### src/rtl/ppu_sequencer.sv
// ppu_sequencer: phase controller for one PE's post-processing unit (compute, halo exchange, drain, done).
// Build macro PPU_SEQ_RELU_EN: the drain encoder treats negative bytes as zero (fused ReLU).
//
// state        | meaning
// ST_IDLE      | waiting for start
// ST_COMPUTE   | multiplier array running, neighbour done flags latching
// ST_EXCHANGE  | halo exchange, waiting on local and all 8 neighbour done flags
// ST_DRAIN     | reading accumulator buffer, zero-run encoding into oaram
// ST_DONE      | one-cycle cycle_done pulse, then back to idle
module ppu_sequencer #(
  parameter int BANK_COUNT  = 32,
  parameter int TILE_SIZE   = 128,
  parameter int RAM_WIDTH   = 10,
  parameter int INDEX_WIDTH = 4
) (
  input  logic                          clk,
  input  logic                          reset,
  input  logic                          start,
  input  logic                          channel_group_done,
  input  logic                          exchange_done,
  input  logic [7:0]                    neighbor_exchange_done,
  output logic                          compute_active,
  output logic                          exchange_start,
  output logic [$clog2(BANK_COUNT)-1:0] buffer_bank_read,
  output logic [$clog2(TILE_SIZE)-1:0]  buffer_bank_entry,
  input  logic [7:0]                    buffer_data_read,
  output logic [7:0]                    oaram_value,
  output logic [INDEX_WIDTH-1:0]        oaram_indices_value,
  output logic [RAM_WIDTH-1:0]          oaram_address,
  output logic                          oaram_write_enable,
  output logic [RAM_WIDTH:0]            oaram_count,
  output logic                          overflow,
  output logic                          busy,
  output logic                          cycle_done
);

  localparam int BW = $clog2(BANK_COUNT);
  localparam int EW = $clog2(TILE_SIZE);

  localparam logic [2:0] ST_IDLE     = 3'd0;
  localparam logic [2:0] ST_COMPUTE  = 3'd1;
  localparam logic [2:0] ST_EXCHANGE = 3'd2;
  localparam logic [2:0] ST_DRAIN    = 3'd3;
  localparam logic [2:0] ST_DONE     = 3'd4;

  localparam logic [BW-1:0]          LAST_BANK   = BW'(BANK_COUNT - 1);
  localparam logic [EW-1:0]          LAST_ENTRY  = EW'(TILE_SIZE - 1);
  localparam logic [INDEX_WIDTH-1:0] MAXRUN      = '1;
  localparam logic [RAM_WIDTH:0]     OARAM_DEPTH = {1'b1, {RAM_WIDTH{1'b0}}};

  logic [2:0]             state;
  logic [7:0]             nbr_done;
  logic                   rd_active;
  logic                   rd_valid;
  logic                   rd_last;
  logic                   enc_valid;
  logic                   enc_last;
  logic [7:0]             data_q;
  logic [INDEX_WIDTH-1:0] run;

  logic [7:0] enc_byte;
  logic       nbr_all;
  logic       rd_is_last;
  logic       enc_write;
  logic       oaram_full;

  always_comb begin
    enc_byte = data_q;
`ifdef PPU_SEQ_RELU_EN
    if (data_q[7]) enc_byte = 8'd0;
`endif
    nbr_all    = &(nbr_done | neighbor_exchange_done);
    rd_is_last = (buffer_bank_read == LAST_BANK) && (buffer_bank_entry == LAST_ENTRY);
    enc_write  = enc_valid && ((enc_byte != 8'd0) || (run == MAXRUN));
    oaram_full = (oaram_count == OARAM_DEPTH);
  end

  assign compute_active = (state == ST_COMPUTE);
  assign busy           = (state != ST_IDLE);

  always_ff @(posedge clk) begin
    if (reset) begin
      state               <= ST_IDLE;
      nbr_done            <= '0;
      rd_active           <= 1'b0;
      rd_valid            <= 1'b0;
      rd_last             <= 1'b0;
      enc_valid           <= 1'b0;
      enc_last            <= 1'b0;
      data_q              <= '0;
      run                 <= '0;
      exchange_start      <= 1'b0;
      buffer_bank_read    <= '0;
      buffer_bank_entry   <= '0;
      oaram_value         <= '0;
      oaram_indices_value <= '0;
      oaram_address       <= '0;
      oaram_write_enable  <= 1'b0;
      oaram_count         <= '0;
      overflow            <= 1'b0;
      cycle_done          <= 1'b0;
    end else begin
      exchange_start     <= 1'b0;
      cycle_done         <= 1'b0;
      oaram_write_enable <= 1'b0;

      case (state)
        ST_IDLE: begin
          if (start) begin
            state       <= ST_COMPUTE;
            nbr_done    <= '0;
            oaram_count <= '0;
            overflow    <= 1'b0;
            run         <= '0;
          end
        end
        ST_COMPUTE: begin
          nbr_done <= nbr_done | neighbor_exchange_done;
          if (channel_group_done) begin
            state          <= ST_EXCHANGE;
            exchange_start <= 1'b1;
          end
        end
        ST_EXCHANGE: begin
          nbr_done <= nbr_done | neighbor_exchange_done;
          if (exchange_done && nbr_all) begin
            state             <= ST_DRAIN;
            buffer_bank_read  <= '0;
            buffer_bank_entry <= '0;
            rd_active         <= 1'b1;
          end
        end
        ST_DRAIN: begin
          if (enc_valid && enc_last) begin
            state      <= ST_DONE;
            cycle_done <= 1'b1;
          end
        end
        ST_DONE: state <= ST_IDLE;
        default: state <= ST_IDLE;
      endcase

      // Read address walk: entries within a bank, then the next bank.
      if (rd_active) begin
        if (rd_is_last) begin
          rd_active <= 1'b0;
        end else if (buffer_bank_entry == LAST_ENTRY) begin
          buffer_bank_entry <= '0;
          buffer_bank_read  <= buffer_bank_read + BW'(1);
        end else begin
          buffer_bank_entry <= buffer_bank_entry + EW'(1);
        end
      end

      // Two-stage pipe: RAM read latency, then the registered data byte.
      rd_valid  <= rd_active;
      rd_last   <= rd_active && rd_is_last;
      data_q    <= buffer_data_read;
      enc_valid <= rd_valid;
      enc_last  <= rd_last;

      if (enc_valid) begin
        if (enc_write) begin
          run <= '0;
          if (oaram_full) begin
            overflow <= 1'b1;
          end else begin
            oaram_write_enable  <= 1'b1;
            oaram_value         <= enc_byte;
            oaram_indices_value <= run;
            oaram_address       <= oaram_count[RAM_WIDTH-1:0];
            oaram_count         <= oaram_count + (RAM_WIDTH+1)'(1);
          end
        end else begin
          run <= run + INDEX_WIDTH'(1);
        end
      end
    end
  end

endmodule
### config.mk
export PLATFORM = ihp-sg13g2
export DESIGN_NAME = ppu_sequencer
export DESIGN_NICKNAME = d
export VERILOG_FILES = /design/src/rtl/ppu_sequencer.sv
export SDC_FILE = /design/constraint.sdc
export NUM_CORES = 1
export LEC_CHECK = 0
export ABC_AREA = 1
export BUFFER_PORTS_ARGS = -buffer_cell sg13g2_buf_2
export CAP_MARGIN = 20
export CORE_UTILIZATION = 45
export DETAILED_ROUTE_END_ITERATION = 8
export HOLD_SLACK_MARGIN = 0.08
export PLACE_DENSITY = 0.75
export SYNTH_ARGS = -nofsm -noshare
export SYNTH_HDL_FRONTEND = slang
export SYNTH_SLANG_ARGS = --single-unit
### constraint.sdc
create_clock -name clk -period 1.5 [get_ports clk]
set_input_delay 0.075 -clock clk [delete_from_list [all_inputs] [get_ports clk]]
set_output_delay 0.075 -clock clk [all_outputs]
set_load 0.01 [all_outputs]
==> key figures, run 1 <==
Drt
  • DRT iter0 DRCs: 190
  • WL/cell: 20.8 um
  • Remaining DRCs: 0
  • DRT Pass-1 Iters: 4
  • Final ANT Viol Nets: 0
  • DR vias: 2922
  • Via density: 5.07
  • Final wirelength: roughly 12000 um

Global routing
  • First-pass GRT wire length: 18900 um
  • GRT Total Usage: a little over 7%
  • Number of global-route vias before repair: 2974
  • GRT Max-Usage Layer: Metal2
  • Largest net degree at the start of global routing: 17
  • Metal2 usage in global routing: between 10% and 20%
  • Overflow after GRT: 0
  • Global Route Metal3 Usage: 10.3%
  • Metal4 Usage GRT: 0%
  • Initial antenna violation count: 0

Clock network
  • CTS tree: done
  • Clock Pin Slew Worst Setup and Hold Paths: about 0.030 ns
  • CTS Root Cell: buf_4
  • CTS sink cnt: 77
  • Clock Latency Late Sink: between 0.3 and 0.4 ns
  • Max Buffers Root-to-Sink: 2
  • CTS H-tree depth: 4
  • TritonCTS buffer count: 17

Yosys
  • Synth top area cells: dfrbpq_1, a21oi_1, nor2_1
  • Syn Inst Count: ~380
  • Synth top area share: 60.0%
  • Netlist cell types: 22
  • Largest family of logic cells by synthesized area: simple AND/OR/NAND/NOR gates
  • Post-Syn Area: 6290 um2
  • Mux cell area share after synthesis: 0%
  • Post-synthesis compound-gate area fraction: between 10 and 15%
  • Xor-xnor portion of the synthesized cell area: less than 1%
  • Sequential area share after synthesis: 60.0%
  • Avg Inst Size Synth: 16.5 um2
  • #FFs+latches synth: 77
  • Simple-Gate Fraction of Synth Area: between 10% and 20%
  • Synthesis warning total: 1
  • Leading area contributor after synthesis: dfrbpq_1

Placement
  • Total placed cells including tap cells: ~540
  • Routability cong.: 0.490
  • Port Buf Inserts: 71
  • DP HPWL: 9330 um

Worst setup path
  • Required @ worst endpoint: 1.71 ns
  • Setup crit end: state[1]
  • Arr. time, crit path: between 1.5 and 2 ns
  • Worst-case reg-to-reg path depth: 9
  • Setup CP Type: reg2reg
  • Critical path fanouts, max: 5
  • Worst R2R End: state[1]
  • Slowest stage delay, CP: around 0.38 ns
  • Reg2reg setup slack: 0.14 ns
  • Crit. Startpoint: state[0]
  • CP Capture Type: flip-flop
  • Crit Reg-Reg Startpoint: state[0]
  • CP startpoint kind: flip-flop
  • WP depth: 9
  • Worst Path Buf+Inv: 2
  • Worst path cell trace: inv_1, nor3_2, nand2b_1, o21ai_1, a21oi_1, nand2b_2, nor2_1, nor3_1, dlygate4sd3_1
  • Crit path max-delay family: buffers and inverters
  • Worst path slowest cell: dlygate4sd3_1

Timing
  • FMAX: 733 MHz
  • Tcrit/Tclk final: 90.9%
  • Final hold slack: 0.149 ns
  • Hold Vio Cnt, Final: 0
  • Crit path time final: approximately 1.4 ns
  • Final Setup Violations: 0
  • Least-Margin Pin Slew: 0.219 ns
  • Slew headroom: 91.3%
  • Fin. max-slew vios: 0
  • Final clock skew: 0.00311 ns
  • Max-fanout violation count: 1

Cells and area
  • # fillers: around 680
  • Sequential cell area: approximately 3800 um2
  • Multi-input logic area: 2160 um2
  • # diodes: 0
  • Share of layout cells above drive strength 1: 17.9%
  • Final std cells w/o fill: 576
  • Final core occ: 62.3%
  • Layout overhead on the synthesized area: 32.1%
  • Final net count: 596

Floorplanning
  • Core Region: 13300 um2
  • Site Rows: 30
  • Initial Util: ~47%
  • Die height: 153 um
  • Die width: 153 um
  • Number of tapcells: 0
  • Ports: 72
  • Area of the die: 23500 um2

Run status
  • Failing checks: fanout limit
  • Status: complete, but fails checks

Pwr
  • Leakage: 362 nW
  • Cell area power density: 572 nW/um2
  • Peak supply drop: 0.00693 V

Run
  • Max-Cap Viols: 0

Worst hold path
  • Worst Hold Class: in2reg
[sequential cells by signal, summed over array words and instances, names as in the netlist, 3 cells and up]
| register | flops |
|---|---|
| data_q | 8 |
| nbr_done | 8 |
| oaram_value | 8 |
| run | 4 |
| oaram_count | 11 |
| oaram_address | 10 |
| oaram_indices_value | 4 |
| buffer_bank_entry | 7 |
| state | 3 |
| buffer_bank_read | 5 |
[layout by cell type, fill, tap and decap left out, drive strengths merged, types with 3 or more instances in the layout]
cell type	instances
xnor2	4
and3	3
nor3	28
dfrbpq	77
o21ai	30
inv	50
nor4	4
nor2	47
nand2b	4
a21oi	64
buf	111
tiehi	77
nand2	27
dlygate4sd3	19
nand3	10
nor2b	17
[where the power goes]
part / internal [mW] / switching [mW] / total (mW)
combinational: 0.187 / 0.293 / 0.480
sequential: 2.91 / 0.0384 / 2.95
clock: 0.809 / 0.511 / 1.32
[routing by layer]
layer / vias up / share of wire (%) / wire length (um)
Metal5: - / 0 / 0
Metal4: 0 / 1.8 / 213
Metal3: 47 / 41 / 4900
Metal2: 1237 / 57 / 6840
Metal1: 1638 / - / -
[metrics by stage]
| stage | worst slack, ns | instance area (um2) | TNS, ns | total power, mW |
|---|---|---|---|---|
| floorplan | 0.221 | 6840 | 0 | 3.25 |
| global placement | 0.225 | 7560 | 0 | 3.38 |
| detailed placement | 0.166 | 7560 | 0 | 3.40 |
| CTS | 0.0288 | 8280 | 0 | 4.77 |
| global route | -0.0216 | 8310 | -0.0216 | 4.93 |
| finish | 0.136 | 8310 | 0 | 4.75 |
[Yosys cell counts, drive strengths merged]
cell type / instances
a21oi: 64
a221oi: 1
and2: 1
and3: 3
buf: 15
dfrbpq: 77
inv: 47
nand2: 27
nand2b: 4
nand3: 10
nand4: 2
nor2: 47
nor2b: 17
nor3: 28
nor4: 4
o21ai: 30
tiehi: 1
xnor2: 4
[cell families (layout without fill, tap and decap cells)]
group,count (synthesis),after routing
AO/OA/AOI/OAI,95,95
XOR/XNOR,4,4
buffers and inverters,62,180
flip-flops,77,77
other,1,77
AND/OR/NAND/NOR,143,143
[timing repair]
item | 4_1_cts | 5_1_grt
endpoints found under the hold margin | 20 | 0
endpoints found under the setup margin | 0 | 11
setup buffers | 0 | 0
resized for setup | 0 | 5
hold buffers | 19 | 0
[tightest hold or removal path, stage by stage]
cell and delay, ns:
buf_2 0.06, o21ai_1 0.15, a21oi_1 0.05, nand2b_2 0.06, nor3_1 0.04
[area by class of cell]
| cell class | instances | share of cell area, % |
|---|---|---|
| clock inverters | 3 | 0.197 |
| clock buffers | 17 | 4.72 |
| repair buffers | 113 | 13.8 |
| inverters | 47 | 3.08 |
| multi-input cells | 242 | 26.0 |
| tie cells | 77 | 6.73 |
| flip-flops and latches | 77 | 45.4 |
[how the worst min path moves through the flow]
stage	start	end	slack, ns	cells after the start
4_1_cts	start	state[2]	0.16	5
3_3_place_gp	buffer_data_read[4]	data_q[4]	0.23	2
2_1_floorplan	buffer_data_read[0]	data_q[0]	0.17	1
5_1_grt	start	cycle_done	0.15	5
6_report	start	state[2]	0.15	5
3_5_place_dp	buffer_data_read[5]	data_q[5]	0.23	2
Note: power is estimated with default switching activity, not from simulation.
==> run 2, diff against run 1 <==
CELL_PAD_IN_SITES_DETAIL_PLACEMENT = 0   (was not set)
CELL_PAD_IN_SITES_GLOBAL_PLACEMENT = 1   (was not set)
CORE_UTILIZATION = 44   (was 45)
PLACE_DENSITY = 0.88   (was 0.75)
SLEW_MARGIN = 10   (was not set)
==> run 2 against run 1 <==
  * The run still ends with fanout limit unresolved
  * Critical path depth is 1 lower
  * Fmax is 1.0% higher
  * Die area is 1.8% higher
  * Routed wire length is 3.7% lower
  * Largest cell class unchanged
==> key figures, run 2 (synthesis results as in run 1) <==
Drt
  • DR vias: 2903 (was 2922)
  • DRT iter0 DRCs: 122 (was 190)
  • Final wirelength: 11500 um (was 12000 um)
  • WL/cell: 19.8 um (was 20.8 um)
  • DRT Pass-1 Iters: 4 (unchanged)
  • Via density: 5.00 (was 5.07)
  • Remaining DRCs: 0 (unchanged)
  • Final ANT Viol Nets: 0 (unchanged)

Cells and area
  • Most frequent cells in the layout: dfrbpq_1, tiehi, buf_2 (unchanged)
  • # fillers: 793 (was 684)
  • # diodes: 0 (unchanged)
  • Max reg flops: 11 (unchanged)
  • Final net count: 601 (was 596)
  • Top flop regs: oaram_count x11, oaram_address x10 (unchanged)
  • Share of layout cells above drive strength 1: 16.5% (was 17.9%)
  • Multi-input logic area: 2140 um2 (was 2160 um2)
  • Layout overhead on the synthesized area: 31.9% (was 32.1%)
  • Largest Register: oaram_count (unchanged)
  • Sequential cell area: 3770 um2 (unchanged)

Pwr
  • Int Power: 3.89 mW (was 3.91 mW)
  • Leakage: 388 nW (was 362 nW)
  • Total power: 4.72 mW (was 4.75 mW)
  • Switch Pwr: 0.825 mW (was 0.842 mW)
  • Cell area power density: 569 nW/um2 (was 572 nW/um2)
  • Sw Share: 17.5% (was 17.7%)
  • Seq pwr share: 62.5% (was 62.1%)
  • Clk pwr share: 28.0% (was 27.8%)
  • Peak supply drop: 0.00932 V (was 0.00693 V)
  • Logic pwr share: 9.5% (was 10.1%)

Placement
  • Port Buf Inserts: 71 (unchanged)
  • DP HPWL: 9150 um (was 9330 um)
  • Routability cong.: 0.489 (was 0.490)

Timing
  • Tcrit/Tclk final: 90.0% (was 90.9%)
  • Max-fanout violation count: 1 (unchanged)
  • Final Setup Violations: 0 (unchanged)
  • Slew headroom: 90.5% (was 91.3%)
  • Setup TNS: 0 ns (unchanged)
  • Hold Vio Cnt, Final: 0 (unchanged)
  • Unrepaired setup endpoints after global routing: no
  • Final clock skew: 0.00358 ns (was 0.00311 ns)
  • Fin. max-slew vios: 0 (unchanged)
  • FMAX: 741 MHz (was 733 MHz)
  • Crit path time final: 1.35 ns (was 1.36 ns)
  • Least-Margin Pin Slew: 0.238 ns (was 0.219 ns)

Clock network
  • TritonCTS buffer count: 17 (unchanged)
  • Clock Pin Slew Worst Setup and Hold Paths: 0.03 ns (about the same)
  • Clock Latency Late Sink: 0.33 ns (about the same)
  • CTS Hold Bufs: 19 (unchanged)
  • CTS sink cnt: 77 (unchanged)
  • PostCTS Resize Cnt: 0 (unchanged)
  • CTS Root Cell: buf_4 (unchanged)
  • Max Buffers Root-to-Sink: 2 (unchanged)
  • # Post-CTS Setup Buffers: 0 (unchanged)
  • CTS tree: done (unchanged)
  • CTS H-tree depth: 4 (unchanged)

Worst setup path
  • Crit Reg-Reg Startpoint: oaram_count[3] (was state[0])
  • Crit. Startpoint: oaram_count[3] (was state[0])
  • Arr. time, crit path: 1.56 ns (was 1.58 ns)
  • CP Capture Type: flip-flop (unchanged)
  • CP startpoint kind: flip-flop (unchanged)
  • Critical path fanouts, max: 5 (unchanged)
  • Setup CP Type: reg2reg (unchanged)
  • Required @ worst endpoint: 1.71 ns (about the same)

Global routing
  • GRT Total Usage: 6.87% (was 7.17%)
  • Largest net degree at the start of global routing: 17 (unchanged)
  • Number of global-route vias before repair: 3049 (was 2974)
  • Initial antenna violation count: 0 (unchanged)
  • Overflow after GRT: 0 (unchanged)
  • First-pass GRT wire length: 18600 um (was 18900 um)

Floorplanning
  • Area of the die: 23900 um2 (was 23500 um2)
  • Ports: 72 (unchanged)
  • Number of tapcells: 0 (unchanged)
  • Die height: 155 um (was 153 um)
  • Die width: 155 um (was 153 um)
  • Core Region: 13900 um2 (was 13300 um2)
  • Site Rows: 31 (was 30)
  • Initial Util: 45.1% (was 47.1%)

Run
  • Max-Cap Viols: 0 (unchanged)

Run status
  • Failing checks: fanout limit (unchanged)
  • Status: complete, but fails checks (unchanged)

Worst hold path
  • Worst Hold Class: in2reg (unchanged)
  • HP Start: exchange_done (was start)
==> run 2: power groups by stage <==
stage / Clock [mW] / Sequential, mW / Combinational (mW)
2_1_floorplan: 0 / 2.97 / 0.285
3_3_place_gp: 0 / 2.97 / 0.405
3_5_place_dp: 0 / 2.98 / 0.415
4_1_cts: 1.36 / 2.95 / 0.447
5_1_grt: 1.45 / 2.95 / 0.515
6_report: 1.32 / 2.95 / 0.447
==> run 2: metrics by stage <==
step	cells	hold slack (ns)	setup slack [ns]	utilization (%)	instance area, um2
after global routing	581	0.240	0.0146	59.4	8290
after CTS	581	0.219	0.157	59.4	8290
after detailed placement	542	0.231	0.209	54.3	7570
after floorplan	458	0.165	0.221	-	6840
after global placement	542	0.231	0.242	54.3	7570
final	581	0.217	0.150	59.4	8290
==> run 2: worst max-delay path: stages (launching register included) <==
cell and delay [ns]:
dfrbpq_1 0.22, inv_1 0.09, nor4_1 0.24, inv_1 0.13, nor3_1 0.24, nand2_1 0.09, nor2_1 0.09, nand2_1 0.06
nor2b_1 0.08
==> run 2: final timing paths <==
| check | cells after the start | slack, ns | to |
|---|---|---|---|
| max | 8 | 0.15 | oaram_count[9] |
| min | 6 | 0.22 | rd_active |
| max reg2reg | 8 | 0.15 | oaram_count[9] |
| min reg2reg | 1 | 0.26 | enc_valid |
==> run 2: area by class of cell <==
cell class | instances | area share [%]
clock inverter | 3 | 0.197
sequential | 77 | 45.5
inverter | 47 | 3.09
tie | 77 | 6.74
multi-input combinational | 242 | 25.8
clock buffer | 17 | 4.73
timing repair buffer | 118 | 14.0
==> run 2: routing by layer <==
| layer | routed length, um | part of all wire (%) | GRT usage [%] | vias up |
|---|---|---|---|---|
| Metal1 | - | - | - | 1649 |
| Metal2 | 6450 | 56 | 17.8 | 1224 |
| Metal3 | 4920 | 43 | 10.5 | 30 |
| Metal4 | 131 | 1.1 | 0 | 0 |
| Metal5 | 0 | 0 | 0 | - |
==> run 3, diff against run 2 <==
CAP_MARGIN = not set   (was 20)
CORE_ASPECT_RATIO = 0.75   (was not set)
CTS_BUF_LIST = sg13g2_buf_16   (was not set)
==> run 3 against run 2 <==
  * The run still ends with fanout limit unresolved
  * Total power is 21% higher
  * Clock skew is 0.0017 ns higher
  * Non-clock buffer count is 3 lower
  * Combinational power is 1% higher
  * Cell area is 4.2% higher
  * Sequential power hardly changed
  * Clock-buffer cell count stayed put
  * Worst hold slack worse by 0.12 ns
  * Fmax is 2.5% lower
  * Cell count is 0.52% lower
  * Clock power is 73% higher
  * Largest power group unchanged
  * Highest routed layer unchanged
==> key figures, run 3 (synthesis results as in run 1) <==
Floorplanning
  • Initial Util: 44.7% (was 45.1%)
  • Core Region: 14100 um2 (was 13900 um2)
  • Number of tapcells: 0 (unchanged)
  • Ports: 72 (unchanged)
  • Die width: 173 um (was 155 um)
  • Site Rows: 27 (was 31)
  • Die height: 139 um (was 155 um)
  • Area of the die: 24000 um2 (was 23900 um2)

Worst setup path
  • Required @ worst endpoint: 1.58 ns (was 1.71 ns)
  • Worst path cell trace: nor4_1, nand4_1, nand2_2, buf_1, buf_1, o21ai_1, a21oi_1 (was inv_1, nor4_1, inv_1, nor3_1, nand2_1, nor2_1, nand2_1, nor2b_1)
  • CP Capture Type: flip-flop (unchanged)
  • Critical path fanouts, max: 8 (was 5)
  • Arr. time, crit path: 1.46 ns (was 1.56 ns)
  • Most used cell, CP: buf_1
  • Worst Path Buf+Inv: 2 (unchanged)
  • Setup CP Type: reg2reg (unchanged)
  • Slowest stage delay, CP: 0.23 ns (was 0.24 ns)
  • Worst path slowest cell: nor4_1 (unchanged)
  • CP startpoint kind: flip-flop (unchanged)
  • Crit path max-delay family: simple AND/OR/NAND/NOR gates (unchanged)

Placement
  • Routability cong.: 0.507 (was 0.489)
  • Port Buf Inserts: 71 (unchanged)
  • DP HPWL: 8850 um (was 9150 um)
  • Total placed cells including tap cells: 540 (was 542)

Drt
  • DRT Pass-1 Iters: 4 (unchanged)
  • Wire length on Metal4: 192 um (was 131 um)
  • Metal3 Routed Length: 5160 um (was 4920 um)
  • Via density: 5.13 (was 5.00)
  • DR vias: 2966 (was 2903)
  • Final wirelength: 11600 um (was 11500 um)
  • Metal2 Wirelength: 6240 um (was 6450 um)
  • WL/cell: 20.0 um (was 19.8 um)
  • Remaining DRCs: 0 (unchanged)
  • DRT iter0 DRCs: 201 (was 122)
  • Final ANT Viol Nets: 0 (unchanged)

Timing
  • Hold Vio Cnt, Final: 0 (unchanged)
  • Fin. max-slew vios: 0 (unchanged)
  • Final clock skew: 0.00524 ns (was 0.00358 ns)
  • Max-fanout violation count: 1 (unchanged)
  • Crit path time final: 1.38 ns (was 1.35 ns)
  • Tcrit/Tclk final: 92.3% (was 90.0%)
  • Least-Margin Pin Slew: 0.271 ns (was 0.238 ns)
  • Slew headroom: 89.2% (was 90.5%)
  • Final Setup Violations: 0 (unchanged)
  • Setup TNS: 0 ns (unchanged)
  • FMAX: 722 MHz (was 741 MHz)
  • Unrepaired setup endpoints after global routing: no (unchanged)

Clock network
  • CTS tree: done (unchanged)
  • CTS Root Cell: buf_16 (was buf_4)
  • TritonCTS buffer count: 17 (unchanged)
  • CTS H-tree depth: 4 (unchanged)
  • Clock Latency Late Sink: 0.21 ns (was 0.33 ns)
  • # Post-CTS Setup Buffers: 0 (unchanged)
  • Clock Pin Slew Worst Setup and Hold Paths: 0.02 ns (was 0.03 ns)
  • CTS sink cnt: 77 (unchanged)
  • Max Buffers Root-to-Sink: 2 (unchanged)

Pwr
  • Switch Pwr: 0.977 mW (was 0.825 mW)
  • Logic pwr share: 7.9% (was 9.5%)
  • Seq pwr share: 51.9% (was 62.5%)
  • Int Power: 4.73 mW (was 3.89 mW)
  • Cell area power density: 660 nW/um2 (was 569 nW/um2)
  • Total power: 5.70 mW (was 4.72 mW)
  • Peak supply drop: 0.00763 V (was 0.00932 V)
  • Sw Share: 17.1% (was 17.5%)
  • Clk pwr share: 40.2% (was 28.0%)
  • Leakage: 389 nW (was 388 nW)

Cells and area
  • Final net count: 598 (was 601)
  • Top flop regs: oaram_count x11, oaram_address x10 (unchanged)
  • Largest Register: oaram_count (unchanged)
  • Most frequent cells in the layout: dfrbpq_1, tiehi, buf_2 (unchanged)
  • # diodes: 0 (unchanged)
  • Layout overhead on the synthesized area: 37.5% (was 31.9%)
  • # fillers: 740 (was 793)
  • Share of layout cells above drive strength 1: 17.0% (was 16.5%)
  • Final std cells w/o fill: 578 (was 581)
  • Max reg flops: 11 (unchanged)

Run
  • Max-Cap Viols: 0 (unchanged)

Global routing
  • GRT Total Usage: 6.94% (was 6.87%)
  • Initial antenna violation count: 0 (unchanged)
  • Number of global-route vias before repair: 3086 (was 3049)
  • First-pass GRT wire length: 19000 um (was 18600 um)
  • Largest net degree at the start of global routing: 17 (unchanged)
  • Overflow after GRT: 0 (unchanged)

Run status
  • Status: complete, but fails checks (unchanged)
  • Failing checks: fanout limit (unchanged)

Worst hold path
  • Worst Hold Class: in2reg (unchanged)
-- run 3: repair_timing --
| action | in CTS | in global routing |
|---|---|---|
| endpoints found under the hold margin | 16 | 0 |
| hold buffers | 18 | 0 |
| resized for setup | 0 | 2 |
| endpoints found under the setup margin | 0 | 2 |
-- run 3: worst paths after layout --
kind / endpoint / slack, ns / cells past startpoint / startpoint
worst min-delay path: nbr_done[4] / 0.1 / 3 / neighbor_exchange_done[4]
worst min register to register: enc_valid / 0.25 / 1 / rd_valid
worst max register to register: oaram_value[5] / 0.12 / 7 / oaram_count[4]
worst max-delay path: oaram_value[5] / 0.12 / 7 / oaram_count[4]
-- run 3: area by class of cell --
| type | instances | area (um2) | share of cell area (%) |
|---|---|---|---|
| Sequential cell | 77 | 3770 | 43.6 |
| Multi-Input combinational cell | 242 | 2140 | 24.7 |
| Timing Repair Buffer | 115 | 1130 | 13.1 |
| Clock buffer | 17 | 771 | 8.92 |
| Tie cell | 77 | 559 | 6.47 |
| Inverter | 47 | 256 | 2.96 |
| Clock inverter | 3 | 16.3 | 0.189 |
-- run 3: per-stage QoR --
stage	instance area [um2]	hold slack [ns]	utilization, %	setup WS [ns]
finish	8640	0.0952	61.5	0.116
global placement	7560	0.229	53.8	0.194
floorplan	6840	0.165	-	0.221
global route	8640	0.110	61.5	0.00109
detailed placement	7560	0.230	53.8	0.143
CTS	8640	0.0848	61.5	0.123
-- run 3: per-layer routing --
metal	global-route usage, %	vias up	part of all wire, %
Metal1	-	1633	-
Metal2	17.4	1290	54
Metal3	11.1	43	45
Metal4	0	0	1.7
Metal5	0	-	0
-- run 3: power groups by stage --
stage,clock (mW),sequential [mW],combinational (mW)
2_1_floorplan,0,2.97,0.285
3_3_place_gp,0,2.98,0.405
3_5_place_dp,0,2.98,0.416
4_1_cts,2.34,2.96,0.448
5_1_grt,2.42,2.96,0.520
6_report,2.29,2.96,0.453
-- run 3: worst register-to-register path, stage delays in order (launching register included) --
cell and delay [ns]:
dfrbpq_1 0.20, nor4_1 0.23, nand4_1 0.21, nand2_2 0.07
buf_1 0.19, buf_1 0.20, o21ai_1 0.08, a21oi_1 0.08
